Note: the PDK is modified. The flow below ran on ASAP7 with modified .lib files, in which the cells' delays, pin capacitances and power were randomly rescaled. The results are therefore not those of the original ASAP7. The other PDK files (.lef, .gds, wire RC) are unchanged.

File: src/rtl/muldiv_pkg.sv
// Shared types for the HI/LO multiply/divide sequencer.
package muldiv_pkg;

    localparam int MD_WIDTH = 32;

    typedef enum logic [1:0] {
        MD_MULT  = 2'b00,
        MD_MULTU = 2'b01,
        MD_DIV   = 2'b10,
        MD_DIVU  = 2'b11
    } muldiv_op_t;

    // Op encodings already own MD_DIV, so the state literals use an ST_ prefix.
    typedef enum logic [1:0] {
        ST_IDLE,
        ST_MUL,
        ST_DIV,
        ST_FIX
    } md_state_t;

    function automatic logic op_is_signed(input muldiv_op_t op);
        return (op == MD_MULT) || (op == MD_DIV);
    endfunction

endpackage

File: src/rtl/muldiv_step.sv
// One iteration of the sequencer: shift-add multiply (LSB first) or
// restoring shift-subtract divide (quotient MSB first).
module muldiv_step #(
    parameter int WIDTH = 32
) (
    input  logic             is_div_i,
    input  logic [WIDTH-1:0] hi_i,
    input  logic [WIDTH-1:0] lo_i,
    input  logic [WIDTH-1:0] b_i,
    output logic [WIDTH-1:0] hi_o,
    output logic [WIDTH-1:0] lo_o
);

    logic [WIDTH:0] sum;
    logic [WIDTH:0] sh;
    logic           ge;

    always_comb begin
        sum = {1'b0, hi_i} + (lo_i[0] ? {1'b0, b_i} : '0);
        sh  = {hi_i, lo_i[WIDTH-1]};
        ge  = (sh >= {1'b0, b_i});
        if (is_div_i) begin
            // When ge holds the true difference is below b, so WIDTH bits suffice.
            hi_o = ge ? (sh[WIDTH-1:0] - b_i) : sh[WIDTH-1:0];
            lo_o = {lo_i[WIDTH-2:0], ge};
        end else begin
            hi_o = sum[WIDTH:1];
            lo_o = {sum[0], lo_i[WIDTH-1:1]};
        end
    end

endmodule

File: src/rtl/hilo_muldiv_seq.sv
// Iterative MULT/MULTU/DIV/DIVU sequencer owning HI/LO.
// Optional multiply early termination: define MULDIV_EARLY_OUT_EN.
module hilo_muldiv_seq
    import muldiv_pkg::*;
#(
    parameter int WIDTH = MD_WIDTH
) (
    input  logic             clk,
    input  logic             reset,
    input  logic             clk_enable,
    input  logic             start,
    input  logic [1:0]       op,
    input  logic [WIDTH-1:0] operand_a,
    input  logic [WIDTH-1:0] operand_b,
    input  logic             hi_wr_en,
    input  logic             lo_wr_en,
    input  logic [WIDTH-1:0] wr_data,
    input  logic             hilo_read_req,
    output logic [WIDTH-1:0] hi_read,
    output logic [WIDTH-1:0] lo_read,
    output logic             busy,
    output logic             done,
    output logic             stall
);

    localparam int CNT_W = $clog2(WIDTH) + 1;

    md_state_t        state_q, state_d;
    logic [CNT_W-1:0] cnt_q, cnt_d;
    logic [WIDTH-1:0] acc_hi_q, acc_hi_d, acc_lo_q, acc_lo_d, b_q, b_d;
    logic [WIDTH-1:0] hi_q, hi_d, lo_q, lo_d;
    logic             neg_lo_q, neg_lo_d, neg_hi_q, neg_hi_d;
    logic             is_div_q, is_div_d, done_q, done_d;

    muldiv_op_t         op_t;
    logic               sgn, a_neg, b_neg, div0;
    logic [WIDTH-1:0]   mag_a, mag_b, step_hi, step_lo, quo, rem;
    logic [2*WIDTH-1:0] prod;
`ifdef MULDIV_EARLY_OUT_EN
    logic [WIDTH-1:0]   pend_mask;
`endif

    muldiv_step #(.WIDTH(WIDTH)) u_step (
        .is_div_i (state_q == ST_DIV),
        .hi_i     (acc_hi_q),
        .lo_i     (acc_lo_q),
        .b_i      (b_q),
        .hi_o     (step_hi),
        .lo_o     (step_lo)
    );

    always_comb begin
        op_t  = muldiv_op_t'(op);
        sgn   = op_is_signed(op_t);
        // Divide-by-zero runs unsigned on the raw dividend: the restoring
        // sequence then leaves HI=operand_a and LO=all ones by itself.
        div0  = op[1] && (operand_b == '0);
        a_neg = sgn && !div0 && operand_a[WIDTH-1];
        b_neg = sgn && !div0 && operand_b[WIDTH-1];
        mag_a = a_neg ? -operand_a : operand_a;
        mag_b = b_neg ? -operand_b : operand_b;

        prod = {acc_hi_q, acc_lo_q};
`ifdef MULDIV_EARLY_OUT_EN
        prod      = prod >> cnt_q;
        pend_mask = ~({WIDTH{1'b1}} << (cnt_q - 1'b1));
`endif
        if (neg_lo_q) prod = -prod;
        quo = neg_lo_q ? -acc_lo_q : acc_lo_q;
        rem = neg_hi_q ? -acc_hi_q : acc_hi_q;

        state_d  = state_q;
        cnt_d    = cnt_q;
        acc_hi_d = acc_hi_q;
        acc_lo_d = acc_lo_q;
        b_d      = b_q;
        neg_lo_d = neg_lo_q;
        neg_hi_d = neg_hi_q;
        is_div_d = is_div_q;
        hi_d     = hi_q;
        lo_d     = lo_q;
        done_d   = 1'b0;

        case (state_q)
            ST_IDLE: begin
                if (hi_wr_en) hi_d = wr_data;
                if (lo_wr_en) lo_d = wr_data;
                if (start) begin
                    is_div_d = op[1];
                    cnt_d    = CNT_W'(WIDTH);
                    acc_hi_d = '0;
                    if (op[1]) begin
                        acc_lo_d = mag_a;
                        b_d      = mag_b;
                        neg_lo_d = a_neg ^ b_neg;
                        neg_hi_d = a_neg;
                        state_d  = ST_DIV;
                    end else begin
                        acc_lo_d = mag_b;
                        b_d      = mag_a;
                        neg_lo_d = a_neg ^ b_neg;
                        neg_hi_d = 1'b0;
                        state_d  = ST_MUL;
`ifdef MULDIV_EARLY_OUT_EN
                        if (mag_b == '0) state_d = ST_FIX;
`endif
                    end
                end
            end
            ST_MUL, ST_DIV: begin
                acc_hi_d = step_hi;
                acc_lo_d = step_lo;
                cnt_d    = cnt_q - 1'b1;
                if (cnt_q == CNT_W'(1)) state_d = ST_FIX;
`ifdef MULDIV_EARLY_OUT_EN
                if (state_q == ST_MUL && (step_lo & pend_mask) == '0) state_d = ST_FIX;
`endif
            end
            ST_FIX: begin
                if (is_div_q) begin
                    hi_d = rem;
                    lo_d = quo;
                end else begin
                    hi_d = prod[2*WIDTH-1:WIDTH];
                    lo_d = prod[WIDTH-1:0];
                end
                done_d  = 1'b1;
                state_d = ST_IDLE;
            end
            default: state_d = ST_IDLE;
        endcase
    end

    always_ff @(posedge clk or negedge reset) begin
        if (!reset) begin
            state_q  <= ST_IDLE;
            cnt_q    <= '0;
            acc_hi_q <= '0;
            acc_lo_q <= '0;
            b_q      <= '0;
            neg_lo_q <= 1'b0;
            neg_hi_q <= 1'b0;
            is_div_q <= 1'b0;
            hi_q     <= '0;
            lo_q     <= '0;
            done_q   <= 1'b0;
        end else if (clk_enable) begin
            state_q  <= state_d;
            cnt_q    <= cnt_d;
            acc_hi_q <= acc_hi_d;
            acc_lo_q <= acc_lo_d;
            b_q      <= b_d;
            neg_lo_q <= neg_lo_d;
            neg_hi_q <= neg_hi_d;
            is_div_q <= is_div_d;
            hi_q     <= hi_d;
            lo_q     <= lo_d;
            done_q   <= done_d;
        end
    end

    assign hi_read = hi_q;
    assign lo_read = lo_q;
    assign busy    = (state_q != ST_IDLE);
    assign done    = done_q;
    assign stall   = busy & (start | hilo_read_req | hi_wr_en | lo_wr_en);

endmodule

File: config.mk
export PLATFORM = asap7
export DESIGN_NAME = hilo_muldiv_seq
export DESIGN_NICKNAME = d
export VERILOG_FILES = /design/src/rtl/muldiv_pkg.sv /design/src/rtl/muldiv_step.sv /design/src/rtl/hilo_muldiv_seq.sv
export SDC_FILE = /design/constraint.sdc
export NUM_CORES = 1
export LEC_CHECK = 0
export BC_NLDM_LIB_FILES = /design/modified/asap7sc7p5t_AO_RVT_FF_nldm_211120.lib /design/modified/asap7sc7p5t_INVBUF_RVT_FF_nldm_220122.lib /design/modified/asap7sc7p5t_OA_RVT_FF_nldm_211120.lib /design/modified/asap7sc7p5t_SIMPLE_RVT_FF_nldm_211120.lib /design/modified/asap7sc7p5t_SEQ_RVT_FF_nldm_220123.lib
export BUFFER_PORTS_ARGS = -buffer_cell BUFx2_ASAP7_75t_R
export CELL_PAD_IN_SITES_DETAIL_PLACEMENT = 1
export CELL_PAD_IN_SITES_GLOBAL_PLACEMENT = 2
export CORE_MARGIN = 2.5
export CORE_UTILIZATION = 44
export CORNER = BC
export CTS_BUF_LIST = BUFx4_ASAP7_75t_R BUFx8_ASAP7_75t_R BUFx16f_ASAP7_75t_R
export CTS_CLUSTER_SIZE = 10
export DETAILED_ROUTE_END_ITERATION = 8
export GPL_ROUTABILITY_DRIVEN = 0
export PLACE_DENSITY = 0.91
export RECOVER_POWER = 25
export SLEW_MARGIN = 30
export SYNTH_ARGS = -nofsm -noshare
export SYNTH_HDL_FRONTEND = slang
export SYNTH_SLANG_ARGS = --single-unit
File: constraint.sdc
# times in ps, capacitances in fF
create_clock -name clk -period 1420 [get_ports clk]
set_input_delay 71 -clock clk [delete_from_list [all_inputs] [get_ports clk]]
set_output_delay 71 -clock clk [all_outputs]
set_load 2 [all_outputs]
File: asap7_excerpts/config.mk
# From asap7/config.mk (excerpt)
# A value set with ?= is a default, which the design's own settings replace.
export DONT_USE_CELLS          = *x1p*_ASAP7* *xp*_ASAP7*
export DONT_USE_CELLS          += SDF* ICG*
export PLACE_DENSITY ?= 0.60
export MIN_ROUTING_LAYER       ?= M2
export MIN_CLK_ROUTING_LAYER   ?= M4
export MAX_ROUTING_LAYER       ?= M7
File: asap7_excerpts/tech.lef
# From asap7/lef/asap7_tech_1x_201209.lef (excerpt)
LAYER M2
  TYPE ROUTING ;
  DIRECTION HORIZONTAL ;
  WIDTH 0.018 ;
  PITCH 0.045 0.036 ;
END M2
LAYER M3
  TYPE ROUTING ;
  DIRECTION VERTICAL ;
  PITCH 0.036 ;
  WIDTH 0.018 ;
END M3
LAYER M4
  TYPE ROUTING ;
  DIRECTION HORIZONTAL ;
  PITCH 0.048 ;
  WIDTH 0.024 ;
END M4
LAYER M5
  TYPE ROUTING ;
  DIRECTION VERTICAL ;
  PITCH 0.048 ;
  WIDTH 0.024 ;
END M5
LAYER M6
  TYPE ROUTING ;
  DIRECTION HORIZONTAL ;
  PITCH 0.064 ;
  WIDTH 0.032 ;
END M6
LAYER M7
  TYPE ROUTING ;
  DIRECTION VERTICAL ;
  PITCH 0.064 ;
  WIDTH 0.032 ;
  TYPE ROUTING ;
  DIRECTION VERTICAL ;
END M7
# From asap7/lef/asap7sc7p5t_28_R_1x_220121a.lef (excerpt)
SITE asap7sc7p5t
  CLASS CORE ;
  SIZE 0.054 BY 0.270 ;
END asap7sc7p5t
File: asap7_excerpts/setRC.tcl
# From asap7/setRC.tcl (excerpt)
# kohm/um and fF/um, for estimates until the routed wires are extracted.
set_layer_rc -layer M2 -resistance 4.62311E-02 -capacitance 1.84542E-01
set_layer_rc -layer M3 -resistance 3.63251E-02 -capacitance 1.53955E-01
set_layer_rc -layer M4 -resistance 2.03083E-02 -capacitance 1.89434E-01
set_layer_rc -layer M5 -resistance 1.93005E-02 -capacitance 1.71593E-01
set_layer_rc -layer M6 -resistance 1.18619E-02 -capacitance 1.76146E-01
set_layer_rc -layer M7 -resistance 1.25311E-02 -capacitance 1.47030E-01
set_wire_rc -signal -resistance 3.23151E-02 -capacitance 1.73323E-01
set_wire_rc -clock -resistance 5.13971E-02 -capacitance 1.44549E-01
File: asap7_excerpts/modified/cells.lib
/* Modified .lib (not the original ASAP7 values) */
/* Excerpt of the modified library that the flow read. Cells: for some kinds of gate, the type with
   the most total area after synthesis of run 1. Some cells of the worst setup path after synthesis
   of run 1 are included. Some of that path's arcs have their delay table, with only the index
   points near the path's slews and loads. Where several tables fit an arc's edges, the slowest sets
   its delay; tables that set no delay on this path are left out. The other tables are samples, cut
   to their first index points. All files have the units and conditions of the first. Everything
   else is left out. */
/* /design/modified/asap7sc7p5t_AO_RVT_FF_nldm_211120.lib (modified) */
library (asap7sc7p5t_AO_RVT_FF_nldm_211120) {
  delay_model : table_lookup;
  capacitive_load_unit (1,ff);
  leakage_power_unit : "1pW";
  time_unit : "1ps";
  voltage_unit : "1V";
  nom_voltage : 0.77;
  lu_table_template (delay_template_7x7_x1) {
    variable_1 : input_net_transition;
    variable_2 : total_output_net_capacitance;
  }
  power_lut_template (power_template_7x7_x1) {
    variable_1 : input_transition_time;
    variable_2 : total_output_net_capacitance;
  }
  cell (AO21x1_ASAP7_75t_R) {
    area : 0.08748;
    leakage_power () {
      value : 59.0509;
    }
    pin (Y) {
      direction : output;
      function : "(A1 * A2) + (B)";
      max_capacitance : 46.08;
      timing () {
        related_pin : "A1";
        timing_sense : positive_unate;
        timing_type : combinational;
        cell_fall (delay_template_7x7_x1) {
          index_1 ("10, 20, 40");
          index_2 ("0.72, 1.44, 2.88");
          values ( \
            "18.8995, 21.5188, 26.0642", \
            "22.3511, 24.9918, 29.5458", \
            "27.4012, 30.1013, 34.786" \
          );
        }
      }
      internal_power () {
        related_pin : "B";
        when : "(!A1 * !A2)";
        rise_power (power_template_7x7_x1) {
          index_1 ("5, 10, 20");
          index_2 ("0.72, 1.44");
          values ( \
            "0.103387, 0.108251", \
            "0.0984231, 0.102425", \
            "0.0955164, 0.0991443" \
          );
        }
      }
    }
    pin (A1) {
      direction : input;
      capacitance : 0.911412;
    }
    pin (A2) {
      direction : input;
      capacitance : 0.932234;
    }
    pin (B) {
      direction : input;
      capacitance : 0.932661;
    }
  }
}
/* /design/modified/asap7sc7p5t_INVBUF_RVT_FF_nldm_220122.lib (modified) */
library (asap7sc7p5t_INVBUF_RVT_FF_nldm_211120) {
  lu_table_template (delay_template_7x7_x1) {
    variable_1 : input_net_transition;
    variable_2 : total_output_net_capacitance;
  }
  cell (BUFx2_ASAP7_75t_R) {
    area : 0.0729;
    leakage_power () {
      value : 109.593;
    }
    pin (Y) {
      direction : output;
      function : "A";
      max_capacitance : 92.16;
      timing () {
        related_pin : "A";
        timing_sense : positive_unate;
        timing_type : combinational;
        cell_rise (delay_template_7x7_x1) {
          index_1 ("10, 20, 40, 80, 160");
          index_2 ("2.88, 5.76, 11.52, 23.04, 46.08");
          values ( \
            "22.6874, 28.2683, 38.82, 59.5609, 100.89", \
            "26.3843, 31.951, 42.5012, 63.2569, 104.58", \
            "31.5302, 37.1154, 47.7662, 68.5309, 109.848", \
            "38.218, 43.9337, 54.5057, 75.3968, 116.749", \
            "46.7813, 52.7778, 63.3416, 84.0944, 125.145" \
          );
        }
      }
    }
    pin (A) {
      direction : input;
      capacitance : 0.767466;
    }
  }
  cell (INVx1_ASAP7_75t_R) {
    area : 0.04374;
    leakage_power () {
      value : 25.4406;
    }
    pin (Y) {
      direction : output;
      function : "!A";
      max_capacitance : 46.08;
      timing () {
        related_pin : "A";
        timing_sense : negative_unate;
        timing_type : combinational;
        cell_rise (delay_template_7x7_x1) {
          index_1 ("5, 10, 20");
          index_2 ("0.72, 1.44, 2.88");
          values ( \
            "4.89066, 6.75026, 10.3917", \
            "6.28242, 8.33379, 11.9588", \
            "8.25202, 10.9769, 15.2706" \
          );
        }
      }
    }
    pin (A) {
      direction : input;
      capacitance : 0.786273;
    }
  }
}
/* /design/modified/asap7sc7p5t_OA_RVT_FF_nldm_211120.lib (modified) */
library (asap7sc7p5t_OA_RVT_FF_nldm_211120) {
  lu_table_template (delay_template_7x7_x1) {
    variable_1 : input_net_transition;
    variable_2 : total_output_net_capacitance;
  }
  cell (OA21x2_ASAP7_75t_R) {
    area : 0.10206;
    leakage_power () {
      value : 116.025;
    }
    pin (Y) {
      direction : output;
      function : "(A1 * B) + (A2 * B)";
      max_capacitance : 92.16;
      timing () {
        related_pin : "A1";
        timing_sense : positive_unate;
        timing_type : combinational;
        cell_rise (delay_template_7x7_x1) {
          index_1 ("5, 10, 20");
          index_2 ("1.44, 2.88, 5.76");
          values ( \
            "14.5177, 16.8666, 20.8902", \
            "15.8742, 18.2237, 22.2441", \
            "18.4751, 20.8004, 24.8126" \
          );
        }
      }
    }
    pin (A1) {
      direction : input;
      capacitance : 0.649275;
    }
    pin (A2) {
      direction : input;
      capacitance : 0.680915;
    }
    pin (B) {
      direction : input;
      capacitance : 0.668137;
    }
  }
}
/* /design/modified/asap7sc7p5t_SIMPLE_RVT_FF_nldm_211120.lib (modified) */
library (asap7sc7p5t_SIMPLE_RVT_FF_nldm_250407) {
  lu_table_template (delay_template_7x7) {
    variable_1 : input_net_transition;
    variable_2 : total_output_net_capacitance;
  }
  power_lut_template (power_template_7x7) {
    variable_1 : input_transition_time;
    variable_2 : total_output_net_capacitance;
  }
  cell (AND2x2_ASAP7_75t_R) {
    area : 0.08748;
    cell_leakage_power : 106.926;
    leakage_power () {
      value : 106.926;
    }
    pin (Y) {
      direction : output;
      function : "(A * B)";
      max_capacitance : 92.16;
      timing () {
        related_pin : "B";
        timing_sense : positive_unate;
        timing_type : combinational;
        cell_rise (delay_template_7x7) {
          index_1 ("5, 10");
          index_2 ("1.44, 2.88");
          values ( \
            "13.9705, 16.3814", \
            "15.3671, 17.7676" \
          );
        }
      }
    }
    pin (A) {
      direction : input;
      capacitance : 0.605114;
    }
    pin (B) {
      direction : input;
      capacitance : 0.617402;
    }
  }
  cell (FAx1_ASAP7_75t_R) {
    area : 0.20412;
    pin (CON) {
      direction : output;
      function : "(!A * !B) + (!A * !CI) + (!B * !CI)";
      max_capacitance : 46.08;
      timing () {
        related_pin : "B";
        timing_sense : negative_unate;
        timing_type : combinational;
        when : "(A * !CI)";
        cell_fall (delay_template_7x7) {
          index_1 ("20, 40, 80");
          index_2 ("1.44, 2.88, 5.76");
          values ( \
            "17.79, 23.2201, 33.8299", \
            "22.3875, 28.6192, 39.3877", \
            "28.2766, 36.4157, 49.7964" \
          );
        }
      }
    }
    pin (SN) {
      direction : output;
      function : "(A * B * !CI) + (A * !B * CI) + (!A * B * CI) + (!A * !B * !CI)";
      max_capacitance : 46.08;
    }
    pin (A) {
      direction : input;
      capacitance : 2.65626;
    }
    pin (B) {
      direction : input;
      capacitance : 2.91457;
    }
    pin (CI) {
      direction : input;
      capacitance : 2.14668;
    }
  }
  cell (MAJx2_ASAP7_75t_R) {
    area : 0.13122;
    cell_leakage_power : 144.297;
    leakage_power () {
      value : 144.297;
    }
    pin (Y) {
      direction : output;
      function : "(A * B) + (A * C) + (B * C)";
      max_capacitance : 92.16;
    }
    pin (A) {
      direction : input;
      capacitance : 0.858116;
    }
    pin (B) {
      direction : input;
      capacitance : 1.62591;
    }
    pin (C) {
      direction : input;
      capacitance : 1.40018;
    }
  }
  cell (NAND2x1_ASAP7_75t_R) {
    area : 0.08748;
    cell_leakage_power : 54.7671;
    leakage_power () {
      value : 54.7671;
    }
    pin (Y) {
      direction : output;
      function : "(!A) + (!B)";
      max_capacitance : 46.08;
      timing () {
        related_pin : "A";
        timing_sense : negative_unate;
        timing_type : combinational;
        cell_rise (delay_template_7x7) {
          index_1 ("5, 10, 20");
          index_2 ("0.72, 1.44");
          values ( \
            "7.98759, 10.0499", \
            "9.6758, 11.7504", \
            "12.6631, 15.1316" \
          );
        }
      }
    }
    pin (A) {
      direction : input;
      capacitance : 1.5861;
    }
    pin (B) {
      direction : input;
      capacitance : 1.58841;
    }
  }
  cell (NOR2x1_ASAP7_75t_R) {
    area : 0.08748;
    cell_leakage_power : 51.3776;
    leakage_power () {
      value : 51.3776;
    }
    pin (Y) {
      direction : output;
      function : "(!A * !B)";
      max_capacitance : 46.08;
      timing () {
        related_pin : "A";
        timing_sense : negative_unate;
        timing_type : combinational;
        cell_rise (delay_template_7x7) {
          index_1 ("5, 10, 20");
          index_2 ("0.72, 1.44");
          values ( \
            "5.56019, 7.10824", \
            "6.55892, 8.15638", \
            "7.8456, 9.75021" \
          );
        }
      }
    }
    pin (A) {
      direction : input;
      capacitance : 1.23107;
    }
    pin (B) {
      direction : input;
      capacitance : 1.24773;
    }
  }
  cell (OR2x2_ASAP7_75t_R) {
    area : 0.08748;
    cell_leakage_power : 65.1474;
    leakage_power () {
      value : 65.1474;
    }
    pin (Y) {
      direction : output;
      function : "(A) + (B)";
      max_capacitance : 92.16;
    }
    pin (A) {
      direction : input;
      capacitance : 0.643013;
    }
    pin (B) {
      direction : input;
      capacitance : 0.640687;
    }
  }
  cell (OR4x1_ASAP7_75t_R) {
    area : 0.10206;
    pin (Y) {
      direction : output;
      function : "(A) + (B) + (C) + (D)";
      max_capacitance : 46.08;
      timing () {
        related_pin : "B";
        timing_sense : positive_unate;
        timing_type : combinational;
        cell_fall (delay_template_7x7) {
          index_1 ("10, 20, 40");
          index_2 ("1.44, 2.88");
          values ( \
            "39.4127, 46.1351", \
            "42.4631, 49.1887", \
            "48.1281, 54.9555" \
          );
        }
      }
    }
    pin (A) {
      direction : input;
      capacitance : 0.735762;
    }
    pin (B) {
      direction : input;
      capacitance : 0.687282;
    }
    pin (C) {
      direction : input;
      capacitance : 0.685814;
    }
    pin (D) {
      direction : input;
      capacitance : 0.706096;
    }
  }
  cell (TIEHIx1_ASAP7_75t_R) {
    area : 0.04374;
    cell_leakage_power : 0.735119;
    leakage_power () {
      value : 0.735119;
    }
    pin (H) {
      direction : output;
      function : "1";
    }
  }
  cell (XNOR2x2_ASAP7_75t_R) {
    area : 0.16038;
    cell_leakage_power : 196.044;
    leakage_power () {
      value : 196.044;
    }
    pin (Y) {
      direction : output;
      function : "(A * B) + (!A * !B)";
      max_capacitance : 92.16;
      internal_power () {
        related_pin : "B";
        rise_power (power_template_7x7) {
          index_1 ("5, 10");
          index_2 ("1.44, 2.88, 5.76");
          values ( \
            "1.29407, 1.31449, 1.33183", \
            "1.28171, 1.30091, 1.3193" \
          );
        }
      }
    }
    pin (A) {
      direction : input;
      capacitance : 1.32033;
    }
    pin (B) {
      direction : input;
      capacitance : 1.23749;
    }
  }
  cell (XOR2x2_ASAP7_75t_R) {
    area : 0.16038;
    pin (Y) {
      direction : output;
      function : "(A * !B) + (!A * B)";
      max_capacitance : 92.16;
      timing () {
        related_pin : "B";
        timing_sense : non_unate;
        timing_type : combinational;
        cell_rise (delay_template_7x7) {
          index_1 ("20, 40");
          index_2 ("1.44, 2.88, 5.76");
          values ( \
            "33.4557, 36.5513, 41.8276", \
            "38.6817, 41.7635, 47.0329" \
          );
        }
      }
    }
    pin (A) {
      direction : input;
      capacitance : 1.21491;
    }
    pin (B) {
      direction : input;
      capacitance : 1.31972;
    }
  }
}
/* /design/modified/asap7sc7p5t_SEQ_RVT_FF_nldm_220123.lib (modified) */
library (asap7sc7p5t_SEQ_RVT_FF_nldm_220123) {
  lu_table_template (delay_template_7x7) {
    variable_1 : input_net_transition;
    variable_2 : total_output_net_capacitance;
  }
  power_lut_template (passive_power_template_7x1) {
    variable_1 : input_transition_time;
  }
  cell (DFFASRHQNx1_ASAP7_75t_R) {
    area : 0.37908;
    leakage_power () {
      value : 120.123;
    }
    pin (QN) {
      direction : output;
      function : "IQN";
      max_capacitance : 46.08;
      timing () {
        related_pin : "CLK";
        timing_sense : non_unate;
        timing_type : rising_edge;
        cell_rise (delay_template_7x7) {
          index_1 ("5, 10, 20");
          index_2 ("0.72, 1.44");
          values ( \
            "35.0967, 38.452", \
            "36.5361, 39.9009", \
            "39.1085, 42.4737" \
          );
        }
      }
    }
    pin (CLK) {
      direction : input;
      capacitance : 0.699381;
      internal_power () {
        when : "(!D * !RESETN * !SETN * !QN)";
        rise_power (passive_power_template_7x1) {
          index_1 ("5, 10, 20");
          values ( \
            "0.224115, 0.220872, 0.217731" \
          );
        }
      }
    }
    pin (D) {
      direction : input;
      capacitance : 0.866566;
    }
    pin (RESETN) {
      direction : input;
      capacitance : 1.11604;
    }
    pin (SETN) {
      direction : input;
      capacitance : 1.6186;
    }
    ff (IQN,IQNN) {
      clear : "!SETN";
      clocked_on : "CLK";
      next_state : "!D";
      preset : "!RESETN";
    }
  }
}
(results with the modified .lib)
The excerpt's cells in the synthesized netlist of run 1
Cells by type
  DFFASRHQNx1: count 172, area of all instances 65.202 um2
  XNOR2x2: count 222, area of all instances 35.604 um2
  AO21x1: count 184, area of all instances 16.096 um2
  OA21x2: count 157, area of all instances 16.023 um2
  AND2x2: count 142, area of all instances 12.422 um2
  BUFx2: count 151, area of all instances 11.008 um2
  NAND2x1: count 103, area of all instances 9.010 um2
  OR2x2: count 77, area of all instances 6.736 um2
  XOR2x2: count 40, area of all instances 6.415 um2
  INVx1: count 142, area of all instances 6.211 um2
  NOR2x1: count 64, area of all instances 5.599 um2
  MAJx2: count 20, area of all instances 2.624 um2
  OR4x1: count 21, area of all instances 2.143 um2
  FAx1: count 2, area of all instances 0.408 um2
  TIEHIx1: count 1, area of all instances 0.044 um2
  other types (25): count 651, area of all instances 76.545 um2
  total: count 2149, area of all instances 272.092 um2

Slew, load and delay along the worst setup path after synthesis of run 1
No wires, ideal clock.
Start of the path
  path kind: flip-flop to flip-flop
  clock arrival at the launching flip-flop: 0.0 ps
Arcs
  DFFASRHQNx1: pins CLK->QN, edges rise->rise, input slew 0.0 ps, load 0.77 fF, cell delay 33.9 ps, arrival at the output 33.9 ps
  BUFx2: pins A->Y, edges rise->rise, input slew 13.1 ps, load 7.44 fF, cell delay 32.5 ps, arrival at the output 66.4 ps
  BUFx2: pins A->Y, edges rise->rise, input slew 33.9 ps, load 9.26 fF, cell delay 42.0 ps, arrival at the output 108.3 ps
  BUFx2: pins A->Y, edges rise->rise, input slew 41.7 ps, load 12.43 fF, cell delay 49.7 ps, arrival at the output 158.0 ps
  BUFx2: pins A->Y, edges rise->rise, input slew 54.4 ps, load 9.82 fF, cell delay 47.0 ps, arrival at the output 205.1 ps
  BUFx2: pins A->Y, edges rise->rise, input slew 44.4 ps, load 9.28 fF, cell delay 44.4 ps, arrival at the output 249.4 ps
  OR3x1: pins B->Y, edges rise->rise, input slew 42.0 ps, load 3.57 fF, cell delay 35.6 ps, arrival at the output 285.1 ps
  FAx1: pins B->CON, edges rise->fall, input slew 33.7 ps, load 3.08 fF, cell delay 27.7 ps, arrival at the output 312.7 ps
  AO32x1: pins A2->Y, edges fall->fall, input slew 37.5 ps, load 1.37 fF, cell delay 35.3 ps, arrival at the output 348.0 ps
  OR4x1: pins B->Y, edges fall->fall, input slew 14.5 ps, load 1.68 fF, cell delay 41.9 ps, arrival at the output 390.0 ps
  AO31x2: pins A3->Y, edges fall->fall, input slew 21.3 ps, load 3.06 fF, cell delay 25.3 ps, arrival at the output 415.3 ps
  AO32x1: pins A1->Y, edges fall->fall, input slew 13.1 ps, load 3.64 fF, cell delay 35.0 ps, arrival at the output 450.2 ps
  AO21x1: pins A1->Y, edges fall->fall, input slew 27.1 ps, load 0.93 fF, cell delay 24.9 ps, arrival at the output 475.2 ps
  AO21x1: pins B->Y, edges fall->fall, input slew 10.4 ps, load 2.85 fF, cell delay 26.5 ps, arrival at the output 501.6 ps
  XOR2x2: pins B->Y, edges fall->rise, input slew 20.6 ps, load 0.62 fF, cell delay 31.8 ps, arrival at the output 533.5 ps
  AND2x2: pins B->Y, edges rise->rise, input slew 8.1 ps, load 0.77 fF, cell delay 13.7 ps, arrival at the output 547.2 ps
  AO221x1: pins C->Y, edges rise->rise, input slew 6.8 ps, load 0.87 fF, cell delay 17.4 ps, arrival at the output 564.6 ps
At the end point
  arrival: 564.6 ps
  data required time: 1405.5 ps
  slack: 840.9 ps

(results with the modified .lib)
==> results of run 1 <==
==> power groups by stage <==
| stage | Combinational, mW | Sequential, mW | Clock, mW |
|---|---|---|---|
| 2_1_floorplan | 1.64 | 0.306 | 0 |
| 3_3_place_gp | 1.72 | 0.462 | 0 |
| 3_5_place_dp | 1.74 | 0.465 | 0 |
| 4_1_cts | 1.74 | 0.460 | 0.234 |
| 5_1_grt | 1.81 | 0.471 | 0.240 |
| 6_report | 1.75 | 0.467 | 0.233 |
==> metrics by stage <==
stage / cells / setup WS (ps) / util [%] / hold slack, ps / power (mW)
2_1_floorplan: 2320 / 841 / - / 36.1 / 1.95
3_3_place_gp: 2525 / 897 / 47.1 / 37.3 / 2.18
3_5_place_dp: 2528 / 890 / 47.2 / 37.4 / 2.20
4_1_cts: 2574 / 888 / 49.0 / 0.0141 / 2.44
5_1_grt: 2576 / 867 / 49.0 / 3.99 / 2.52
6_report: 2576 / 873 / 49.0 / 6.19 / 2.45
==> synthesized netlist by cell type (all sizes together), types with 6 or more instances <==
cell       instances  area [um2]
MAJ               20        2.62
OA22              25        3.65
OAI22             19        2.77
OR4               21        2.14
AND2             142        12.4
OA21             157        16.0
OA222             14        2.45
AO32              38        4.43
OA31               7        1.53
XOR2              40        6.42
DFFASRHQN        172        65.2
AND3              82        7.17
OA211            110        12.8
NAND3              7        1.12
AO22              12        1.57
AND5              20        2.33
AOI21             86        10.0
AO21             185        16.2
XNOR2            222        35.6
OAI21             48        5.60
OR5                6       0.700
OR3               73        6.39
NOR2              64        5.60
INV              142        6.21
OR2               77        6.74
AND4              43        4.39
AO221             20        2.92
AOI22             10        1.46
BUF              157        11.5
NAND2            103        9.01
AOI211             7        1.22
==> cell type report <==
type | count | area, um2 | share of cell area [%]
multi-input combinational | 1677 | 189 | 63.4
sequential | 172 | 65.2 | 21.8
timing repair buffer | 199 | 14.7 | 4.91
tie | 172 | 7.52 | 2.52
inverter | 142 | 6.21 | 2.08
clock buffer | 17 | 5.31 | 1.78
tap | 182 | 5.31 | 1.78
clock inverter | 15 | 5.19 | 1.74
==> worst paths after layout <==
path                           endpoint  slack (ps)
setup / recovery           acc_hi_q[30]         873
hold / removal              lo_read[21]           6
setup reg to reg           acc_hi_q[30]         873
hold reg to reg                    done          37
max in group asynchronous  acc_hi_q[23]         997
min in group asynchronous  acc_lo_q[12]          63
==> flip-flops by register name, indices dropped and copies added, names as in the netlist, 2 cells and up <==
name and count:
b_q 32, acc_lo_q 32, cnt_q 6, acc_hi_q 32, state_q 2, lo_read 32
hi_read 32
==> per-layer routing <==
layer  wire, um  up-vias
M1            -     7961
M2         3210    13000
M3         4400     1829
M4         1140      206
M5          311        6
M6            4        0
M7            0        -
==> cell families after synthesis <==
family                     after synthesis  share of synthesized area [%]
AOI/OAI and AO/OA                      751                           31.4
xor gates and xnor gates               262                           15.4
adders and majority gates               22                           1.11
buffers and inverters                  299                           6.52
DFF                                    172                           24.0
other                                    1                         0.0161
and+or+nand+nor                        642                           21.6
==> placed cells by master (no fill, tap or decap), types with 21 or more instances in the layout <==
cell         count
XNOR2x2        222
BUFx2          188
AO21x1         184
DFFASRHQNx1    172
TIEHIx1        172
OA21x2         157
INVx1          142
AND2x2         142
OA211x2        110
NAND2x1        101
AOI21x1         86
AND3x1          82
OR2x2           76
OR3x1           72
NOR2x1          64
OAI21x1         48
AND4x1          43
XOR2x2          40
AO32x1          38
OA22x2          25
OR4x1           21
==> worst max-delay path, stage by stage (launching register included) <==
cell and delay, ps:
DFFASRHQNx1 58, BUFx3 68, BUFx3 100, NOR2x1 22, XNOR2x2 36, AO32x1 50
AND4x1 21, OR2x2 25, OA21x2 20, OAI22x1 18, OA31x2 23, XNOR2x2 29
AO222x2 36
==> impl_metrics.yaml, run 1 <==
layout:
  fillers: 4087
  stdcell_area_um2: 299
  area_delta_synth_final_pct: 9.77
  drive_above_1_share_pct: 44.2
  diodes: 0
  fin_nets: 2488
detailed_routing:
  via_per_inst: 8.93
  drc_errors: 0
  first_pass_iters: 4
  drtIter0Drc: 650
  detail-route-antenna-nets: 0
  wl_per_cell_um: 3.52
  wl_um: 9070
  num_vias: 23000
sta:
  worst_pin_slew_ps: 351
  timing.final.max_slew_violations: 34
  hold_viol: 0
  timing.fmax_mhz: 1830
  finalClockSkew_ps: 12.6
  relSlewSlack_pct: -9.72
  min_period_over_period_pct: 38.5
  setup_viol: 0
  rsz0062_at_grt: "false"
  tns_ps: 0
  final.min_clock_period_ps: 547
power:
  pwr-share-seq_pct: 19.0
  power.switching_mw: 1.30
  internal-power_mw: 1.16
  power_leakage_nw: 180
  clkPwrFrac_pct: 9.5
  p_per_area_nw_per_um2: 8220
  combPwrFrac_pct: 71.5
  ir_drop_mv: 2.26
  p_sw_share_pct: 52.9
floorplan:
  io_pins: 172
  die_x_um: 29.9
  coreArea_um2: 609
  initial_utilization_pct: 44.7
  num_rows: 91
  die_area_um2: 892
  die_y_um: 29.9
placement:
  placed_cell_area_um2: 287
  port_buffers: 171
  hpwl_um: 7060
min_path:
  hold_start: "wr_data[21]"
  holdPathStages: 4
  hp-class: "in2reg"
grt:
  grt_max_degree: 73
  use_m3_pct: 24.0
  grt_usage_pct: 11.8
  m4_usage_pct: 3.56
  top_usage_layer: "M2"
  grt_pass1_vias: 20600
  grt_pass1_wl_um: 12900
  use_m2_pct: 26.4
  grt.overflow.total: 0
flow_run:
  drv_cap: 0
yosys:
  ys_warn_count: 1
  synth_area_um2: 272
  syn_inst: 2149
  seq_area_frac_synth_pct: 24.0
  synthDistinctLibCells: 40
  ys_async_sr_fraction_pct: 100
  yosys_register_bits: 172
  ys.flop_type: "DFFASRHQNx1"
  postSynthAreaPerCell_um2: 0.127
cts:
  htreeDepth: 4
  postCtsResizedCells: 0
  clk_pin_slew_ps: 22
  post-cts-setup-buffer-count: 0
  cts_tree: "done"
  cts.sinks: 172
  clk_latency_ps: 104
  root_buffer: "BUFx8"
  cts_buffers: 17
  clock_path_buffers: 2
  holdBufCountCts: 14
run_status:
  status: "complete, but fails checks"
  violations: "max-slew violations"
critical_path:
  cp_max_fo: 43
  cp.required_ps: 1511
  arrival_ps: 638
  cp-startpoint: "acc_lo_q[0]"
  r2r_cells: 12
  crit_type: "reg2reg"
  r2r_start: "acc_lo_q[0]"
  cp-end-kind: "flop"
  cp-start-kind: "flop"
Power figures use the tool's default switching activity.
==> run 2, diff against run 1 <==
--- a/config.mk
+++ b/config.mk
@@ -5,18 +5,19 @@
 export SDC_FILE = /design/constraint.sdc
 export NUM_CORES = 1
 export LEC_CHECK = 0
+export ABC_AREA = 1
 export BC_NLDM_LIB_FILES = /design/modified/asap7sc7p5t_AO_RVT_FF_nldm_211120.lib /design/modified/asap7sc7p5t_INVBUF_RVT_FF_nldm_220122.lib /design/modified/asap7sc7p5t_OA_RVT_FF_nldm_211120.lib /design/modified/asap7sc7p5t_SIMPLE_RVT_FF_nldm_211120.lib /design/modified/asap7sc7p5t_SEQ_RVT_FF_nldm_220123.lib
 export BUFFER_PORTS_ARGS = -buffer_cell BUFx2_ASAP7_75t_R
 export CELL_PAD_IN_SITES_DETAIL_PLACEMENT = 1
 export CELL_PAD_IN_SITES_GLOBAL_PLACEMENT = 2
 export CORE_MARGIN = 2.5
-export CORE_UTILIZATION = 44
+export CORE_UTILIZATION = 40
 export CORNER = BC
 export CTS_BUF_LIST = BUFx4_ASAP7_75t_R BUFx8_ASAP7_75t_R BUFx16f_ASAP7_75t_R
 export CTS_CLUSTER_SIZE = 10
 export DETAILED_ROUTE_END_ITERATION = 8
 export GPL_ROUTABILITY_DRIVEN = 0
-export PLACE_DENSITY = 0.91
+export PLACE_DENSITY = 0.87
 export RECOVER_POWER = 25
 export SLEW_MARGIN = 30
 export SYNTH_ARGS = -nofsm -noshare
==> constraint.sdc (replaced) <==
# times in ps, capacitances in fF
create_clock -name clk -period 508 [get_ports clk]
set_input_delay 25.4 -clock clk [delete_from_list [all_inputs] [get_ports clk]]
set_output_delay 25.4 -clock clk [all_outputs]
set_load 2 [all_outputs]
(results with the modified .lib)
==> run 2 against run 1 <==
  * The run still ends with max-slew violations unresolved
  * Power rose to 3.2 times the previous value
  * Synthesized area rose by 15%
  * Via count rose by 20%
  * Wire length rose by 17%
  * Core utilization fell by 1.6 points
  * Critical path type unchanged
  * Largest power group unchanged
==> impl_metrics.yaml, run 2 <==
yosys:
  postSynthAreaPerCell_um2: 0.111
  synth_area_um2: 313
  synthDistinctLibCells: 41
  yosysMostFrequentCell: "NOR2x1"
  ys.flop_type: "DFFASRHQNx1"
  synth_top_area_share_pct: 20.8
  ys_async_sr_fraction_pct: 100
  seq_area_frac_synth_pct: 20.8
  yosys-top-cells-area: "DFFASRHQNx1 (21%), NOR2x1 (17%), OAI21x1 (11%)"
  syn_inst: 2824
  netlist_top_cells_count: "NOR2x1 (608), INVx1 (446), OAI21x1 (283)"
  yosys_register_bits: 172
  ys_warn_count: 1
  synth.largest_area_cell: "DFFASRHQNx1"
critical_path:
  crit_type: "reg2reg"
  slowest_delay_ps: 76
  cpMaxStageDelayCell: "DFFASRHQNx1"
  arrival_ps: 488
  cp-startpoint: "acc_hi_q[8]"
  cp-start-kind: "flop"
  cp-end-kind: "flop"
  path_cells: "XNOR2x2, INVx1, NOR2x1, NAND2x2, NOR2x2, AND2x2, AND2x4, NOR2x2, OAI21x1, BUFx3, AND2x2, NOR2x1, OAI21x1, OAI21x1"
  cp.required_ps: 590
  r2r_start: "acc_hi_q[8]"
  crit_top_cell: "OAI21x1"
  cp_max_fo: 38
detailed_routing:
  via_per_inst: 7.51
  detail-route-antenna-nets: 0
  num_vias: 27500
  wl_m4_um: 1100
  first_pass_iters: 4
  drtIter0Drc: 587
  wl_per_cell_um: 2.90
  wl_um: 10600
  drc_errors: 0
  drt-m2-wl_um: 3830
  m3_length_um: 5360
grt:
  grt_pass1_vias: 25600
  grt_max_degree: 79
  grt.overflow.total: 0
  grt_pass1_wl_um: 15400
  grt_usage_pct: 11.5
placement:
  dp.cells: 3327
  port_buffers: 171
  hpwl_um: 8260
sta:
  finalClockSkew_ps: 11.8
  timing.fmax_mhz: 2460
  hold_viol: 0
  rsz0062_at_grt: "false"
  setup_viol: 0
  tns_ps: 0
  final.min_clock_period_ps: 406
  worst_pin_slew_ps: 350
  timing.final.max_slew_violations: 35
  min_period_over_period_pct: 79.9
  relSlewSlack_pct: -9.25
min_path:
  hold_start: "operand_b[29]"
  hp-class: "in2reg"
floorplan:
  initial_utilization_pct: 40.7
  num_rows: 102
  die_y_um: 33.0
  die_x_um: 33.0
  io_pins: 172
  coreArea_um2: 769
  die_area_um2: 1090
layout:
  fillers: 5661
  fin_nets: 3503
  layout_commonest_cell: "NOR2x1"
  drive_above_1_share_pct: 31.2
  area_delta_synth_final_pct: 16.6
  final_cell_mix: "NOR2x1 (606), BUFx2 (476), INVx1 (444)"
  final_cell_count_no_fill: 3663
  final_util_pct: 47.5
  diodes: 0
cts:
  clock_path_buffers: 2
  cts_buffers: 17
  cts.sinks: 172
  root_buffer: "BUFx8"
  htreeDepth: 4
  postCtsResizedCells: 0
  clk_pin_slew_ps: 19
  cts_tree: "done"
  clk_latency_ps: 104
power:
  power_leakage_nw: 205
  p_per_area_nw_per_um2: 21500
  ir_drop_mv: 8.89
flow_run:
  drv_cap: 0
run_status:
  status: "complete, but fails checks"
  violations: "max-slew violations"
==> run 2: kinds of logic (layout without fill, tap and decap cells) <==
group | after synthesis | after routing | synth area share [%]
flip-flops | 172 | 172 | 20.8
buffers and inverters | 578 | 990 | 9.74
XOR/XNOR | 118 | 118 | 6.09
other | 1 | 172 | 0.0140
AO/OA/AOI/OAI | 800 | 800 | 28.7
AND/OR/NAND/NOR | 1128 | 1128 | 33.4
adder cells (fa/ha/maj) | 27 | 27 | 1.18
==> run 2: final cells by class <==
cell class                 count  area (um2)  share of cell area, %
multi-input combinational   2073         218                   59.6
clock buffer                  18        5.63                   1.54
tap                          256        7.46                   2.04
timing repair buffer         502        38.9                   10.7
sequential                   172        65.2                   17.9
tie                          172        7.52                   2.06
clock inverter                12        2.61                  0.715
inverter                     458        20.3                   5.55
==> run 2: worst paths after layout <==
kind                            slack, ps      endpoint  cells past startpoint
worst max-delay path                  102  acc_hi_q[15]                     14
worst min-delay path                    7  acc_lo_q[29]                      7
worst max register to register        102  acc_hi_q[15]                     14
worst min register to register         42   lo_read[30]                      1
max in group asynchronous             342       b_q[24]                      5
min in group asynchronous              61  acc_lo_q[30]                      5
==> run 2: layer usage <==
layer,part of all wire [%],track usage (%),vias to the layer above
M6,0.028,0,0
M3,50,24.5,1677
M2,36,25.5,15500
M1,-,-,10100
M5,3.0,2.45,2
M4,10,3.25,220
M7,0,0,-
==> run 2: worst max-delay path, delay by kind of cell, from the launching register on <==
family	cells	cell delay, ps
XOR/XNOR	1	39
buffers and inverters	2	87
flip-flops	1	76
AO/OA/AOI/OAI	3	28
AND/OR/NAND/NOR	8	134
==> run 2: timing repair <==
item / in CTS / in global routing
hold endpoints to repair: 183 / 0
hold buffers: 302 / 0
setup buffers: 0 / 0
==> run 2: report_power, final <==
part	leakage, nW	switching (mW)	internal [mW]
clock	8.15	0.339	0.268
combinational	184	3.87	2.30
sequential	12.8	0.486	0.597
total	205	4.70	3.17
==> run 2: per-stage QoR <==
stage	instance area, um2	setup slack, ps	hold slack, ps	total power, mW
after floorplan	321	186	9.34	6.22
after global placement	333	119	41.7	7.01
after detailed placement	333	116	41.9	7.08
after CTS	364	111	0.0505	7.81
after global routing	365	91.8	1.47	8.11
final	365	102	6.53	7.87
==> run 3, diff against run 2 <==
--- a/config.mk
+++ b/config.mk
@@ -11,13 +11,13 @@
 export CELL_PAD_IN_SITES_DETAIL_PLACEMENT = 1
 export CELL_PAD_IN_SITES_GLOBAL_PLACEMENT = 2
 export CORE_MARGIN = 2.5
-export CORE_UTILIZATION = 40
+export CORE_UTILIZATION = 36
 export CORNER = BC
 export CTS_BUF_LIST = BUFx4_ASAP7_75t_R BUFx8_ASAP7_75t_R BUFx16f_ASAP7_75t_R
 export CTS_CLUSTER_SIZE = 10
 export DETAILED_ROUTE_END_ITERATION = 8
 export GPL_ROUTABILITY_DRIVEN = 0
-export PLACE_DENSITY = 0.87
+export PLACE_DENSITY = 0.82
 export RECOVER_POWER = 25
 export SLEW_MARGIN = 30
 export SYNTH_ARGS = -nofsm -noshare
==> constraint.sdc (replaced) <==
# times in ps, capacitances in fF
create_clock -name clk -period 370 [get_ports clk]
set_input_delay 18.5 -clock clk [delete_from_list [all_inputs] [get_ports clk]]
set_output_delay 18.5 -clock clk [all_outputs]
set_load 2 [all_outputs]
(results with the modified .lib)
==> run 3 against run 2 <==
  * Core utilization down 4.0 points
  * Non-clock buffer count grew 82
  * Setup slack got worse by 93 ps
  * Clock skew up 1.7 ps
  * Sequential cell count stayed put
  * Register-to-register slack lost 93 ps
  * The run now ends clean
  * Largest power group unchanged
  * Sequential power grew 23%
  * Wire length increased by 2.6%
==> impl_metrics.yaml, run 3 (synthesis gave the netlist of run 2 again) <==
run_status:
  status: "complete, no violations"
floorplan:
  coreArea_um2: 858
  io_pins: 172
  initial_utilization_pct: 36.5
  die_x_um: 34.5
  die_area_um2: 1190
  num_rows: 108
  die_y_um: 34.5
power:
  ir_drop_mv: 8.05
  power_leakage_nw: 212
  p_per_area_nw_per_um2: 29300
critical_path:
  cp_max_fo: 18
  crit_type: "reg2reg"
  cp-startpoint: "state_q[0]"
  reg2reg_to: "b_q[7]"
  r2r_start: "state_q[0]"
  cp-start-kind: "flop"
  arrival_ps: 442
  r2r_slack_ps: 9
  cp-end-kind: "flop"
  r2r_cells: 9
  cp.required_ps: 451
  crit_end: "b_q[7]"
sta:
  final.min_clock_period_ps: 361
  relSlewSlack_pct: 27.1
  finalClockSkew_ps: 13.5
  setup_slack_ps: 9.27
  worst_pin_slew_ps: 233
  hold_viol: 0
  rsz0062_at_grt: "false"
  tns_ps: 0
  setup_viol: 0
  timing.fmax_mhz: 2770
  min_period_over_period_pct: 97.5
  timing.final.max_slew_violations: 0
layout:
  final_cell_mix: "NOR2x1 (606), BUFx2 (507), INVx1 (444)"
  drive_above_1_share_pct: 32.8
  fin_nets: 3585
  fillers: 6181
  area_delta_synth_final_pct: 19.2
  layout_commonest_cell: "NOR2x1"
  stdcell_area_um2: 373
  diodes: 0
cts:
  cts_tree: "done"
  root_buffer: "BUFx8"
  clk_latency_ps: 103
  clock_path_buffers: 2
  clk_pin_slew_ps: 20
  cts.sinks: 172
  holdBufCountCts: 330
  post-cts-setup-buffer-count: 0
  cts_buffers: 17
  htreeDepth: 4
detailed_routing:
  m3_length_um: 5510
  drt-m2-wl_um: 3980
  wl_m4_um: 1100
  drtIter0Drc: 426
  wl_um: 10900
  drc_errors: 0
  detail-route-antenna-nets: 0
  wl_per_cell_um: 2.90
  num_vias: 27900
  first_pass_iters: 5
  via_per_inst: 7.42
min_path:
  hp-class: "in2reg"
  holdPathStages: 7
grt:
  grt_pass1_vias: 25500
  grt.overflow.total: 0
  grt_pass1_wl_um: 15700
  grt_usage_pct: 10.8
  grt_max_degree: 70
placement:
  hpwl_um: 8760
  port_buffers: 171
  post-place-ws_ps: 33.1
  placed_cell_area_um2: 339
flow_run:
  drv_cap: 0
-- run 3: cell types whose count changed in the layout (fill, tap and decap cells not counted), sizes merged --
cell | previous run | this run
BUF | 520 | 602
CKINVDC | 6 | 10
INV | 464 | 462
-- run 3: metal layers --
layer	global-route usage (%)	vias to the layer above	share of wire [%]
M7	0	-	0
M6	0	0	0
M5	2.03	0	2.8
M4	2.86	207	10
M3	23.0	1726	51
M2	24.0	15700	37
M1	-	10200	-
-- run 3: worst min-delay path by stage --
stage               slack, ps           from            to
floorplan                   2          reset   acc_hi_q[0]
global placement           42    lo_read[24]   lo_read[24]
detailed placement         42    lo_read[27]   lo_read[27]
CTS                       0.2   operand_b[4]   acc_lo_q[4]
global route              0.2    wr_data[30]   lo_read[30]
finish                      1  operand_b[30]  acc_lo_q[30]
-- run 3: power breakdown --
group / switching (mW) / leakage (nW) / internal (mW)
sequential: 0.511 / 12.8 / 0.818
combinational: 5.56 / 190 / 3.19
clock: 0.497 / 8.51 / 0.377
-- run 3: area by class of cell --
| class | count | area [um2] | share of cell area, % |
|---|---|---|---|
| clock inverters | 14 | 3.78 | 1.01 |
| flip-flops and latches | 172 | 65.2 | 17.5 |
| multi-input cells | 2073 | 218 | 58.3 |
| inverters | 458 | 20.3 | 5.43 |
| clock buffers | 18 | 5.63 | 1.51 |
| repair buffers | 584 | 45.4 | 12.2 |
| tie cells | 172 | 7.52 | 2.02 |
| well taps | 271 | 7.90 | 2.12 |
-- run 3: stage by stage --
step	cells	total power, mW	utilization [%]	hold WS (ps)
2_1_floorplan	2995	8.53	-	2.44
3_3_place_gp	3398	9.74	39.5	41.8
3_5_place_dp	3398	9.81	39.5	41.9
4_1_cts	3760	10.9	43.4	0.197
5_1_grt	3762	11.3	43.5	0.151
6_report	3762	11.0	43.5	1.31
-- run 3: worst max-delay path: stages (launching register included) --
cell and delay (ps):
DFFASRHQNx1 62, NAND2x1 30, INVx1 18, AND3x1 30, INVx2 31, NOR2x2 32
INVx1 38, BUFx6f 42, OAI21x1 16, BUFx2 22
